### src/rtl/dmem_access_arbiter.sv
// Two-port arbiter/sequencer in front of a single-ported data memory.
// Define DMEM_ARB_RR_EN for round-robin arbitration (fixed priority, port 0 first, otherwise).
module dmem_access_arbiter #(
    parameter int DEPTH   = 64,
    parameter int LATENCY = 1
) (
    input  logic        clk,
    input  logic        rst_n,
    input  logic        p0_req,
    input  logic        p0_we,
    input  logic [5:0]  p0_opcode,
    input  logic [31:0] p0_addr,
    input  logic [31:0] p0_wdata,
    output logic        p0_gnt,
    output logic        p0_rvalid,
    output logic [31:0] p0_rdata,
    output logic        p0_err,
    input  logic        p1_req,
    input  logic        p1_we,
    input  logic [5:0]  p1_opcode,
    input  logic [31:0] p1_addr,
    input  logic [31:0] p1_wdata,
    output logic        p1_gnt,
    output logic        p1_rvalid,
    output logic [31:0] p1_rdata,
    output logic        p1_err,
    output logic [31:0] mem_address,
    output logic [31:0] mem_write_data,
    output logic [5:0]  mem_opcode,
    output logic        sig_mem_read,
    output logic        sig_mem_write,
    input  logic [31:0] mem_read_data,
    output logic        busy
);

    typedef enum logic [1:0] {
        ST_IDLE   = 2'd0,
        ST_ACCESS = 2'd1,
        ST_WAIT   = 2'd2,
        ST_RESP   = 2'd3
    } state_t;

    localparam logic [31:0] DEPTH_W = 32'(DEPTH);
    localparam logic [3:0]  LAT_M1  = 4'(LATENCY - 1);

    state_t      r_state, w_next;
    logic        r_owner, r_we, r_addr_err;
    logic [5:0]  r_opcode;
    logic [31:0] r_addr, r_wdata;
    logic [3:0]  r_cnt;

    logic        r_p0_gnt, r_p0_rvalid, r_p0_err, r_p1_gnt, r_p1_rvalid, r_p1_err;
    logic [31:0] r_p0_rdata, r_p1_rdata, r_mem_address, r_mem_write_data;
    logic [5:0]  r_mem_opcode;
    logic        r_rd, r_wr, r_busy;

    logic        w_req_any, w_pick1, w_sel_we, w_sel_err;
    logic [5:0]  w_sel_opcode;
    logic [31:0] w_sel_addr, w_sel_wdata;
    logic        w_gnt0, w_gnt1, w_rd, w_wr, w_rv, w_err;
    logic [31:0] w_rdata, w_mem_addr, w_mem_wdata;
    logic [5:0]  w_mem_op;

    assign w_req_any = p0_req | p1_req;

`ifdef DMEM_ARB_RR_EN
    // r_ptr = 1 gives port 1 priority on a simultaneous request
    logic r_ptr;
    assign w_pick1 = p1_req & (~p0_req | r_ptr);

    // Priority pointer: point away from whichever port was just granted
    always_ff @(posedge clk or negedge rst_n) begin
        if (!rst_n) begin
            r_ptr <= 1'b0;
        end else if (r_state == ST_IDLE && w_req_any) begin
            r_ptr <= ~w_pick1;
        end
    end
`else
    assign w_pick1 = p1_req & ~p0_req;
`endif

    assign w_sel_we     = w_pick1 ? p1_we     : p0_we;
    assign w_sel_opcode = w_pick1 ? p1_opcode : p0_opcode;
    assign w_sel_addr   = w_pick1 ? p1_addr   : p0_addr;
    assign w_sel_wdata  = w_pick1 ? p1_wdata  : p0_wdata;
    assign w_sel_err    = (w_sel_addr >= DEPTH_W);

    // State register
    always_ff @(posedge clk or negedge rst_n) begin
        if (!rst_n) begin
            r_state <= ST_IDLE;
        end else begin
            r_state <= w_next;
        end
    end

    // Next state plus next-cycle values of every registered output.
    // An out-of-range command spends its grant cycle in ACCESS with both
    // strobes and the bus quiet, so its response follows the grant directly.
    always_comb begin
        w_next      = r_state;
        w_gnt0      = 1'b0;
        w_gnt1      = 1'b0;
        w_rd        = 1'b0;
        w_wr        = 1'b0;
        w_rv        = 1'b0;
        w_err       = 1'b0;
        w_rdata     = 32'd0;
        w_mem_addr  = 32'd0;
        w_mem_wdata = 32'd0;
        w_mem_op    = 6'd0;
        case (r_state)
            ST_IDLE: begin
                if (w_req_any) begin
                    w_next      = ST_ACCESS;
                    w_gnt0      = ~w_pick1;
                    w_gnt1      = w_pick1;
                    w_rd        = ~w_sel_err & ~w_sel_we;
                    w_wr        = ~w_sel_err & w_sel_we;
                    w_mem_addr  = w_sel_err ? 32'd0 : w_sel_addr;
                    w_mem_wdata = w_sel_err ? 32'd0 : w_sel_wdata;
                    w_mem_op    = w_sel_err ? 6'd0 : w_sel_opcode;
                end else begin
                    w_next = ST_IDLE;
                end
            end
            ST_ACCESS: begin
                if (r_addr_err) begin
                    w_next = ST_RESP;
                    w_rv   = 1'b1;
                    w_err  = 1'b1;
                end else begin
                    w_next      = ST_WAIT;
                    w_rd        = ~r_we;
                    w_mem_addr  = r_addr;
                    w_mem_wdata = r_wdata;
                    w_mem_op    = r_opcode;
                end
            end
            ST_WAIT: begin
                if (r_cnt == 4'd0) begin
                    w_next  = ST_RESP;
                    w_rv    = 1'b1;
                    w_rdata = r_we ? 32'd0 : mem_read_data;
                end else begin
                    w_rd        = ~r_we;
                    w_mem_addr  = r_addr;
                    w_mem_wdata = r_wdata;
                    w_mem_op    = r_opcode;
                end
            end
            ST_RESP: begin
                w_next = ST_IDLE;
            end
            default: begin
                w_next = ST_IDLE;
            end
        endcase
    end

    // Command latch at grant time
    always_ff @(posedge clk or negedge rst_n) begin
        if (!rst_n) begin
            r_owner    <= 1'b0;
            r_we       <= 1'b0;
            r_opcode   <= 6'd0;
            r_addr     <= 32'd0;
            r_wdata    <= 32'd0;
            r_addr_err <= 1'b0;
        end else if (r_state == ST_IDLE && w_req_any) begin
            r_owner    <= w_pick1;
            r_we       <= w_sel_we;
            r_opcode   <= w_sel_opcode;
            r_addr     <= w_sel_addr;
            r_wdata    <= w_sel_wdata;
            r_addr_err <= w_sel_err;
        end
    end

    // WAIT-phase countdown
    always_ff @(posedge clk or negedge rst_n) begin
        if (!rst_n) begin
            r_cnt <= 4'd0;
        end else if (r_state == ST_ACCESS) begin
            r_cnt <= LAT_M1;
        end else if (r_state == ST_WAIT && r_cnt != 4'd0) begin
            r_cnt <= r_cnt - 4'd1;
        end
    end

    // Output registers; only the owning port's response fields move
    always_ff @(posedge clk or negedge rst_n) begin
        if (!rst_n) begin
            r_p0_gnt <= 1'b0;  r_p0_rvalid <= 1'b0;  r_p0_err <= 1'b0;  r_p0_rdata <= 32'd0;
            r_p1_gnt <= 1'b0;  r_p1_rvalid <= 1'b0;  r_p1_err <= 1'b0;  r_p1_rdata <= 32'd0;
            r_mem_address <= 32'd0;  r_mem_write_data <= 32'd0;  r_mem_opcode <= 6'd0;
            r_rd <= 1'b0;  r_wr <= 1'b0;  r_busy <= 1'b0;
        end else begin
            r_p0_gnt         <= w_gnt0;
            r_p1_gnt         <= w_gnt1;
            r_p0_rvalid      <= w_rv & ~r_owner;
            r_p1_rvalid      <= w_rv & r_owner;
            r_p0_err         <= w_err & ~r_owner;
            r_p1_err         <= w_err & r_owner;
            r_p0_rdata       <= (w_rv & ~r_owner) ? w_rdata : 32'd0;
            r_p1_rdata       <= (w_rv & r_owner) ? w_rdata : 32'd0;
            r_mem_address    <= w_mem_addr;
            r_mem_write_data <= w_mem_wdata;
            r_mem_opcode     <= w_mem_op;
            r_rd             <= w_rd;
            r_wr             <= w_wr;
            r_busy           <= (w_next != ST_IDLE);
        end
    end

    assign p0_gnt         = r_p0_gnt;
    assign p0_rvalid      = r_p0_rvalid;
    assign p0_rdata       = r_p0_rdata;
    assign p0_err         = r_p0_err;
    assign p1_gnt         = r_p1_gnt;
    assign p1_rvalid      = r_p1_rvalid;
    assign p1_rdata       = r_p1_rdata;
    assign p1_err         = r_p1_err;
    assign mem_address    = r_mem_address;
    assign mem_write_data = r_mem_write_data;
    assign mem_opcode     = r_mem_opcode;
    assign sig_mem_read   = r_rd;
    assign sig_mem_write  = r_wr;
    assign busy           = r_busy;

endmodule

### config.mk
export PLATFORM = asap7
export DESIGN_NAME = dmem_access_arbiter
export DESIGN_NICKNAME = d
export VERILOG_FILES = /design/src/rtl/dmem_access_arbiter.sv
export SDC_FILE = /design/constraint.sdc
export NUM_CORES = 1
export LEC_CHECK = 0
export ABC_AREA = 0
export CAP_MARGIN = 20
export CORE_MARGIN = 0.5
export CORE_UTILIZATION = 40
export CORNER = TC
export CTS_CLUSTER_SIZE = 25
export DETAILED_ROUTE_END_ITERATION = 8
export DONT_BUFFER_PORTS = 1
export GPL_ROUTABILITY_DRIVEN = 0
export PLACE_DENSITY = 0.55
export SLEW_MARGIN = 20
export SYNTH_ARGS = -nofsm -noshare
export SYNTH_HDL_FRONTEND = slang
export SYNTH_SLANG_ARGS = --single-unit
### constraint.sdc
# times in ps, capacitances in fF
create_clock -name clk -period 320 [get_ports clk]
set_input_delay 48 -clock clk [delete_from_list [all_inputs] [get_ports clk]]
set_output_delay 48 -clock clk [all_outputs]
set_load 2 [all_outputs]
Word-level counts from Yosys, hierarchy flattened
Cells that the tools add are included.

storage, ports and cells
  register bits after elaboration = 222
  bits of input ports = 178
  output and inout bits = 143

cells by class
  add/subtract/negate cells = 1
  reductions and logical operators = 7
  bitwise gates (word level) = 14
  multiplexer cells = 44
  equal/unequal tests = 3
  $lt $le $gt $ge = 1

operators by type and width
  cell                 count
  $mux 32              15
  $pmux 32 s3          2
  $ge 32x7->1 const B  1
  $mux 6               5
  $pmux 6 s3           1
  $mux 1               15
  $mux 4               2
  $pmux 2 s4           1
  $and 1x1->1          7
  $not 1->1            6
  $eq 2x2->1 const B   2
  $logic_not 4->1      1
  $reduce_bool 2->1    2
  $reduce_bool 4->1    1
  $sub 4x1->4 const B  1
  $pmux 1 s3           1
  $eq 2x1->1 const B   1
  $logic_and 1x1->1    2
  $logic_not 2->1      1
  $mux 2               1
  $pmux 1 s2           1
  $or 1x1->1           1

Logic depth before layout (Yosys ltp)
Gate-level depths: netlist of run 1.

  depth in word-level cells = 8
  gate-level depth with buffers = 7
  depth with buffers taken out = 5

Worst setup path after synthesis of run 1
OpenSTA, ideal clock, no wires.

  path kind = register to register
  start = register r_cnt[0]
  end = register r_mem_opcode[3] (netlist: mem_opcode[3])
  path buffers = 1
  clock period less this slack = 285.8 ps
  stages on the path, launching flop included = 7
  slack = 34.2 ps
  data arrival time = 277.3 ps
  cells stage by stage = DFFASRHQNx1 -> AND3x4 -> AOI211x1 -> AOI21x1 -> INVx3 -> BUFx6f -> AO22x2

on the way
  cells in the longest elaborated chain, start to end = 3

ends and longest elaborated chain
  element                 line  RTL
  start, declared         50    logic [3:0] r_cnt;
  start signal, assigned  188   r_cnt <= r_cnt - 4'd1;
  $logic_not 4->1         142   if (r_cnt == 4'd0) begin
  $mux 6                  142
  $pmux 6 s3              113   case (r_state)
  net w_mem_op[3]         62    logic [5:0] w_mem_op;
  end signal, assigned    210   r_mem_opcode <= w_mem_op;
  end, declared           54    logic [5:0] r_mem_opcode;

The timed path passes the listed nets, and every way through them passes these cells.
A chain may end at the register's enable or synchronous reset.

Worst setup path in the final report of run 1
  start = register r_state[1]
  end = register r_addr[21]

on the way
  cells in the longest elaborated chain, start to end = 2

ends and longest elaborated chain
  element                 line  RTL
  start, declared         46    state_t r_state, w_next;
  start signal, assigned  94    r_state <= w_next;
  $logic_not 2->1         171   end else if (r_state == ST_IDLE && w_req_any) begin
  $logic_and 1x1->1       171
  end signal, assigned    175   r_addr <= w_sel_addr;
  end, declared           49    logic [31:0] r_addr, r_wdata;

No other way between the ends.

==> metrics, run 1 <==
fill cell total of the finished layout 1899; worst hold slack ~4.9 ps; Area Overhead vs Synth 36.9%; share of the synthesized area in the top cell type 58.2%; WP data arrival around 390 ps; setup TNS 0 ps; die height around 20 um; r2r worst-path depth 7; TritonRoute pass-1 iters 4; H-tree levels 1; Crit Path Class reg2reg; Core ar. 358 um2; ranking of synthesized cells by area DFFASRHQNx1 58%, AND3x1 7.0%, INVx1 6.7%; vias between 10000 and 15000; Worst VDD drop just under 4000 uV; DR WL/cell roughly 1.8 um; reg2reg setup slack 12 ps; post-route ant nets 0; Register Area between 80 and 90 um2; Worst-Skew Late Latency 100 ps; WL M4 approximately 340 um; Overall Global Routing Usage 9.35%; Syn Inst Count 960; Final Util 55.2%; Tightest Pin Transition approximately 200 ps; initial core utilization ~40%; layout cell share with drive strength beyond 1 39.9%; fin. max-slew vios 0; DP HPWL approximately 2000 um; ys flop type DFFASRHQNx1; largest net degree at the start of global routing about 220; Worst Setup Start Kind register; critical path capture point r_addr[21]$_DFFE_PN0P_; IO buf count 0; DP Area roughly 160 um2; area of the multi-input gates approximately 46 um2; post-synthesis sequential area ratio between 50% and 60%; I/O pin count ~320; worst r2r src r_state[1]$_DFF_PN0_; WL M2 between 1000 and 1500 um; vias per cell 6.20; Hold Fails Final Rpt 0; Avg Cell Area, Syn 0.151 um2; First DRT Iteration DRCs around 240; CTS Buf Count 27; Peak Freq ~3200 MHz; clock root cell BUFx4; Yosys reg bits between 200 and 250; Antenna Cells 0; total grt overflow 0; Req. time, crit path roughly 400 ps; count of cell types in the netlist 30; std cell rows 70; Clock Skew slightly below 8 ps; PwrDens 12600 mW/mm2; die area approximately 400 um2; hold path start p0_addr[30]; worst-path maximum fanout 29; Clock Tree Buf Depth 3; r2r endpoint r_addr[21]$_DFFE_PN0P_; status finished, final reports clean; Die X between 20 and 25 um; Finished Cell Area roughly 200 um2; RSZ-0062 raised after global routing false; hold path cells 5; global-route wire length before repair between 4000 and 5000 um; minimum clock period a little over 300 ps; most common cell in the netlist INVx1; CTS tree done; setup violators final 0; complex-gate fraction of the synthesized area 15.7%; largest family of logic cells by synthesized area compound AO/OA/AOI/OAI gates; nets roughly 1800; crit path from r_state[1]$_DFF_PN0_; clk slew on worst S/H paths ~16 ps; clock sinks 222; area leader, netlist DFFASRHQNx1; endpoint class of the critical path register; simple-gate portion of the synthesized area between 10% and 20%; crit share post-route a little over nine tenths; Async SR Flop Fraction between 90% and 100%; Worst slew margin 37.7%; xor/xnor share of the synthesized area 0.222%; Ys Warns 1; max_cap viols 0; synthesized cell area roughly 140 um2; adder-cell share of the synthesized area 0%; Post-synth top cells 223 x INVx1, 222 x DFFASRHQNx1, 115 x AND3x1; worst min path class in2reg; DRT Wirelength roughly 3300 um; Static Leak approximately 140 nW; Pwr Total between 2 and 2.5 mW; wire length on M3 about 1600 um; vias in the first global route 9746; Residual DRC 0
[through the flow]
step / std cells / setup WS (ps)
global placement: 1277 / 26.8
detailed placement: 1277 / 25.2
floorplan: 1181 / 34.2
CTS: 1593 / 6.92
global route: 1794 / 5.37
finish: 1794 / 12.0
[worst max-delay path, stage by stage, from the launching register on]
cell and delay, ps:
DFFASRHQNx1 78, AND2x2 38, OA21x2 23, BUFx3 37, OA211x2 50, BUFx2 22
AOI21x1 12, BUFx2 21
[sequential cells by signal, indices dropped and copies added, names as in the netlist, 2 cells and up]
signal and flops:
r_cnt 4, mem_write_data 32, mem_address 32, mem_opcode 6, r_addr 32, r_wdata 32
r_state 2, p0_rdata 32, r_opcode 6, p1_rdata 32
[worst min path at each step]
stage / to
after floorplan: busy$_DFF_PN0_
after global placement: r_addr[19]$_DFFE_PN0P_
after detailed placement: r_addr[19]$_DFFE_PN0P_
after CTS: mem_write_data[10]$_DFF_PN0_
after global routing: r_wdata[31]$_DFFE_PN0P_
final: r_addr[30]$_DFFE_PN0P_
[final cells by class]
| class | count | share of cell area (%) |
|---|---|---|
| Sequential cell | 222 | 42.5 |
| Timing Repair Buffer | 485 | 18.9 |
| Tie cell | 222 | 4.91 |
| Inverter | 224 | 4.98 |
| Clock inverter | 1 | 0.0368 |
| Clock buffer | 47 | 3.58 |
| Tap cell | 140 | 2.06 |
| Multi-Input combinational cell | 453 | 23.0 |
[layout by cell type (no fill, tap or decap), drive strengths merged]
| cell type | Yosys | final |
|---|---|---|
| AND2 | 8 | 8 |
| AND3 | 116 | 116 |
| AND4 | 2 | 2 |
| AND5 | 1 | 1 |
| AO21 | 48 | 48 |
| AO22 | 45 | 45 |
| AO32 | 2 | 2 |
| AOI21 | 30 | 30 |
| AOI211 | 1 | 1 |
| BUF | 60 | 532 |
| DFFASRHQN | 222 | 222 |
| INV | 224 | 225 |
| NAND2 | 73 | 73 |
| NAND3 | 1 | 1 |
| NOR2 | 29 | 29 |
| OA21 | 45 | 45 |
| OA211 | 26 | 26 |
| OAI21 | 4 | 4 |
| OR2 | 2 | 2 |
| OR3 | 3 | 3 |
| OR4 | 12 | 12 |
| OR5 | 3 | 3 |
| TIEHI | 1 | 222 |
| XNOR2 | 1 | 1 |
| XOR2 | 1 | 1 |
[cell families (layout without fill, tap and decap cells)]
family	count (synthesis)	after routing
other cells	1	222
flops	222	222
buf+inv	284	757
xor+xnor	2	2
compound gates	201	201
simple gates	250	250
[report_power, final]
| group | switching (mW) | internal (mW) | leakage (nW) |
|---|---|---|---|
| clock network | 0.282 | 0.411 | 9.40 |
| registers | 0.117 | 0.841 | 34.8 |
| logic | 0.417 | 0.431 | 96.5 |
[routing by layer]
layer / vias up / global-route usage, % / part of all wire [%]
M1: 4177 / - / -
M2: 5986 / 21.4 / 36
M3: 738 / 18.4 / 48
M4: 215 / 3.09 / 10
M5: 0 / 3.38 / 6.0
M6: 0 / 0 / 0
M7: - / 0 / 0
[repair_timing]
item                                   CTS  global route
hold buffers                           268           195
endpoints found under the hold margin  407           151
setup endpoints to repair                0            26
setup buffers                            0             3
Note: power is estimated with default switching activity, not from simulation.
==> run 2: changes to the inputs <==
--- a/config.mk
+++ b/config.mk
@@ -8,13 +8,14 @@
 export ABC_AREA = 0
 export CAP_MARGIN = 20
 export CORE_MARGIN = 0.5
-export CORE_UTILIZATION = 40
+export CORE_UTILIZATION = 39
 export CORNER = TC
 export CTS_CLUSTER_SIZE = 25
 export DETAILED_ROUTE_END_ITERATION = 8
 export DONT_BUFFER_PORTS = 1
 export GPL_ROUTABILITY_DRIVEN = 0
-export PLACE_DENSITY = 0.55
+export PLACE_DENSITY = 0.54
+export RECOVER_POWER = 50
 export SLEW_MARGIN = 20
 export SYNTH_ARGS = -nofsm -noshare
 export SYNTH_HDL_FRONTEND = slang
==> run 2 against run 1 <==
  * Flip-flop and latch count stayed put
  * Critical path depth fell by 1
  * Via count shrank 2.7%
  * Power fell by 0.84%
  * Cell count is 3.2% lower
  * Worst setup slack got worse by 9.8 ps
  * Clock skew down 0.32 ps
  * Global-route usage shrank 0.092 points
  * Cell area shrank 2.8%
  * The run now ends with max-slew violations unresolved
  * Clock power fell by 0.9%
==> metrics, run 2 (same netlist as run 1, synthesis figures left out) <==
Crit Path Class reg2reg (unchanged); clock sinks 222 (unchanged); WP data arrival 392 ps (was 385 ps); crit share post-route 99.3% (was 96.2%); initial core utilization 39.3% (was 40.4%); endpoint class of the critical path register (unchanged); critical path's top delay family simple AND/OR/NAND/NOR gates (was compound AO/OA/AOI/OAI gates); global-route wire length before repair 4900 um (was 4910 um); worst min path class in2reg (unchanged); Core ar. 367 um2 (was 358 um2); minimum clock period 318 ps (was 308 ps); Area Overhead vs Synth 33.0% (was 36.9%); setup TNS 0 ps (unchanged); Buf+Inv Stages, Crit Path 2 (was 3); CTS Buf Count 27 (unchanged); die area 410 um2 (was 400 um2); Cell Count, Final, Fillers Out 1736 (was 1794); die height 20.3 um (was 20.0 um); post-route ant nets 0 (unchanged); status finished, violations left (was finished, final reports clean); commonest non-fill, non-tap cell in the layout BUFx2 (unchanged); fin. max-slew vios 79 (was 0); TritonRoute pass-1 iters 3 (was 4); CP cell instances BUFx3 -> AND2x2 -> OAI21x1 -> BUFx6f -> NAND2x1 -> OA21x2 (was AND2x2 -> OA21x2 -> BUFx3 -> OA211x2 -> BUFx2 -> AOI21x1 -> BUFx2); vias per cell 6.23 (was 6.20); layout cell share with drive strength beyond 1 37.6% (was 39.9%); Clock Skew 7.39 ps (was 7.72 ps); Inst Count DP 1281 (was 1277); failing checks max-slew violations; DRT Wirelength 3310 um (about the same); RSZ-0062 raised after global routing false (unchanged); vias 10800 (was 11100); DR WL/cell 1.91 um (was 1.84 um); Clock Tree Buf Depth 3 (unchanged); Worst-Skew Late Latency 97 ps (was 100 ps); Tightest Pin Transition 343 ps (was 199 ps); wire length on M3 1560 um (was 1580 um); IO buf count 0 (unchanged); CTS tree done (unchanged); total grt overflow 0 (unchanged); WL M2 1200 um (was 1190 um); slowest stage delay, CP 61 ps (was 78 ps); H-tree levels 1 (unchanged); First DRT Iteration DRCs 188 (was 236); Antenna Cells 0 (unchanged); WL M4 338 um (was 340 um); Overall Global Routing Usage 9.26% (was 9.35%); Die X 20.3 um (was 20.0 um); max_cap viols 0 (unchanged); Worst VDD drop 6600 uV (was 3880 uV); Residual DRC 0 (unchanged); setup bufs post-CTS 0 (unchanged); Final Util 52.3% (was 55.2%); vias in the first global route 9645 (was 9746); setup violators final 0 (unchanged); std cell rows 71 (was 70); worst-path maximum fanout 63 (was 29); Crit-path slowest cell DFFASRHQNx1 (unchanged); Peak Freq 3150 MHz (was 3250 MHz); largest net degree at the start of global routing 223 (was 222); Hold Fails Final Rpt 0 (unchanged); nets 1752 (was 1813); worst hold slack 3.26 ps (was 4.93 ps); Worst slew margin -7.14% (was 37.7%); Static Leak 134 nW (was 141 nW); DP HPWL 2040 um (was 2020 um); Worst Setup Start Kind register (unchanged); clock root cell BUFx4 (unchanged); most frequent cells in the layout 415 x BUFx2, 222 x INVx1, 222 x DFFASRHQNx1, 222 x TIEHIx1, 115 x AND3x1 (was 471 x BUFx2, 222 x INVx1, 222 x DFFASRHQNx1, 222 x TIEHIx1, 115 x AND3x1); I/O pin count 321 (unchanged); Req. time, crit path 394 ps (was 397 ps); PwrDens 12900 mW/mm2 (was 12600 mW/mm2); clk slew on worst S/H paths 16 ps (about the same)
## run 2: cell type report
cell class	count	area [um2]
flip-flops and latches	222	84.2
fillers	1986	175
well taps	142	4.14
inverters	224	9.86
clock buffers	46	6.87
tie cells	222	9.71
repair buffers	424	31.8
clock inverters	3	0.219
multi-input cells	453	45.6
## run 2: worst paths after layout
check                           slack, ps                   endpoint                   start  cells after the start
worst max-delay path                    2    r_opcode[5]$_DFFE_PN0P_    r_state[0]$_DFF_PN0_                      6
min in group asynchronous              66      p0_rdata[3]$_DFF_PN0_                   rst_n                      4
worst min register to register         59  mem_address[31]$_DFF_PN0_  r_addr[31]$_DFFE_PN0P_                      1
max in group asynchronous              34  mem_address[21]$_DFF_PN0_                   rst_n                      5
worst max register to register          2    r_opcode[5]$_DFFE_PN0P_    r_state[0]$_DFF_PN0_                      6
worst min-delay path                    3     r_addr_err$_DFFE_PN0P_                  p1_req                      3
## run 2: stage by stage
stage	total power, mW	setup slack [ps]	instance area, um2
2_1_floorplan	1.55	34.2	154
3_3_place_gp	1.61	27.7	156
3_5_place_dp	1.62	25.7	156
4_1_cts	2.45	10.1	182
5_1_grt	2.57	0.642	192
6_report	2.48	2.24	192
## run 2: repair_timing
item / 4_1_cts / 5_1_grt
hold buffers: 267 / 137
hold endpoints to repair: 406 / 168
setup endpoints to repair: 0 / 18
## run 2: power breakdown
group | switching (mW) | leakage (nW) | internal [mW]
clock | 0.286 | 9.29 | 0.401
sequential | 0.116 | 34.8 | 0.841
combinational | 0.415 | 89.4 | 0.419
## run 2: metal layers
layer | GRT usage (%) | vias up
M1 | - | 4056
M2 | 21.5 | 5837
M3 | 18.1 | 696
M4 | 2.78 | 228
M5 | 3.33 | 4
M6 | 0 | 0
M7 | 0 | -
## run 2: worst register-to-register path, stage delays in order (launching register included)
cell and delay [ps]:
DFFASRHQNx1 61, BUFx3 29, AND2x2 29, OAI21x1 20
BUFx6f 34, NAND2x1 95, OA21x2 27
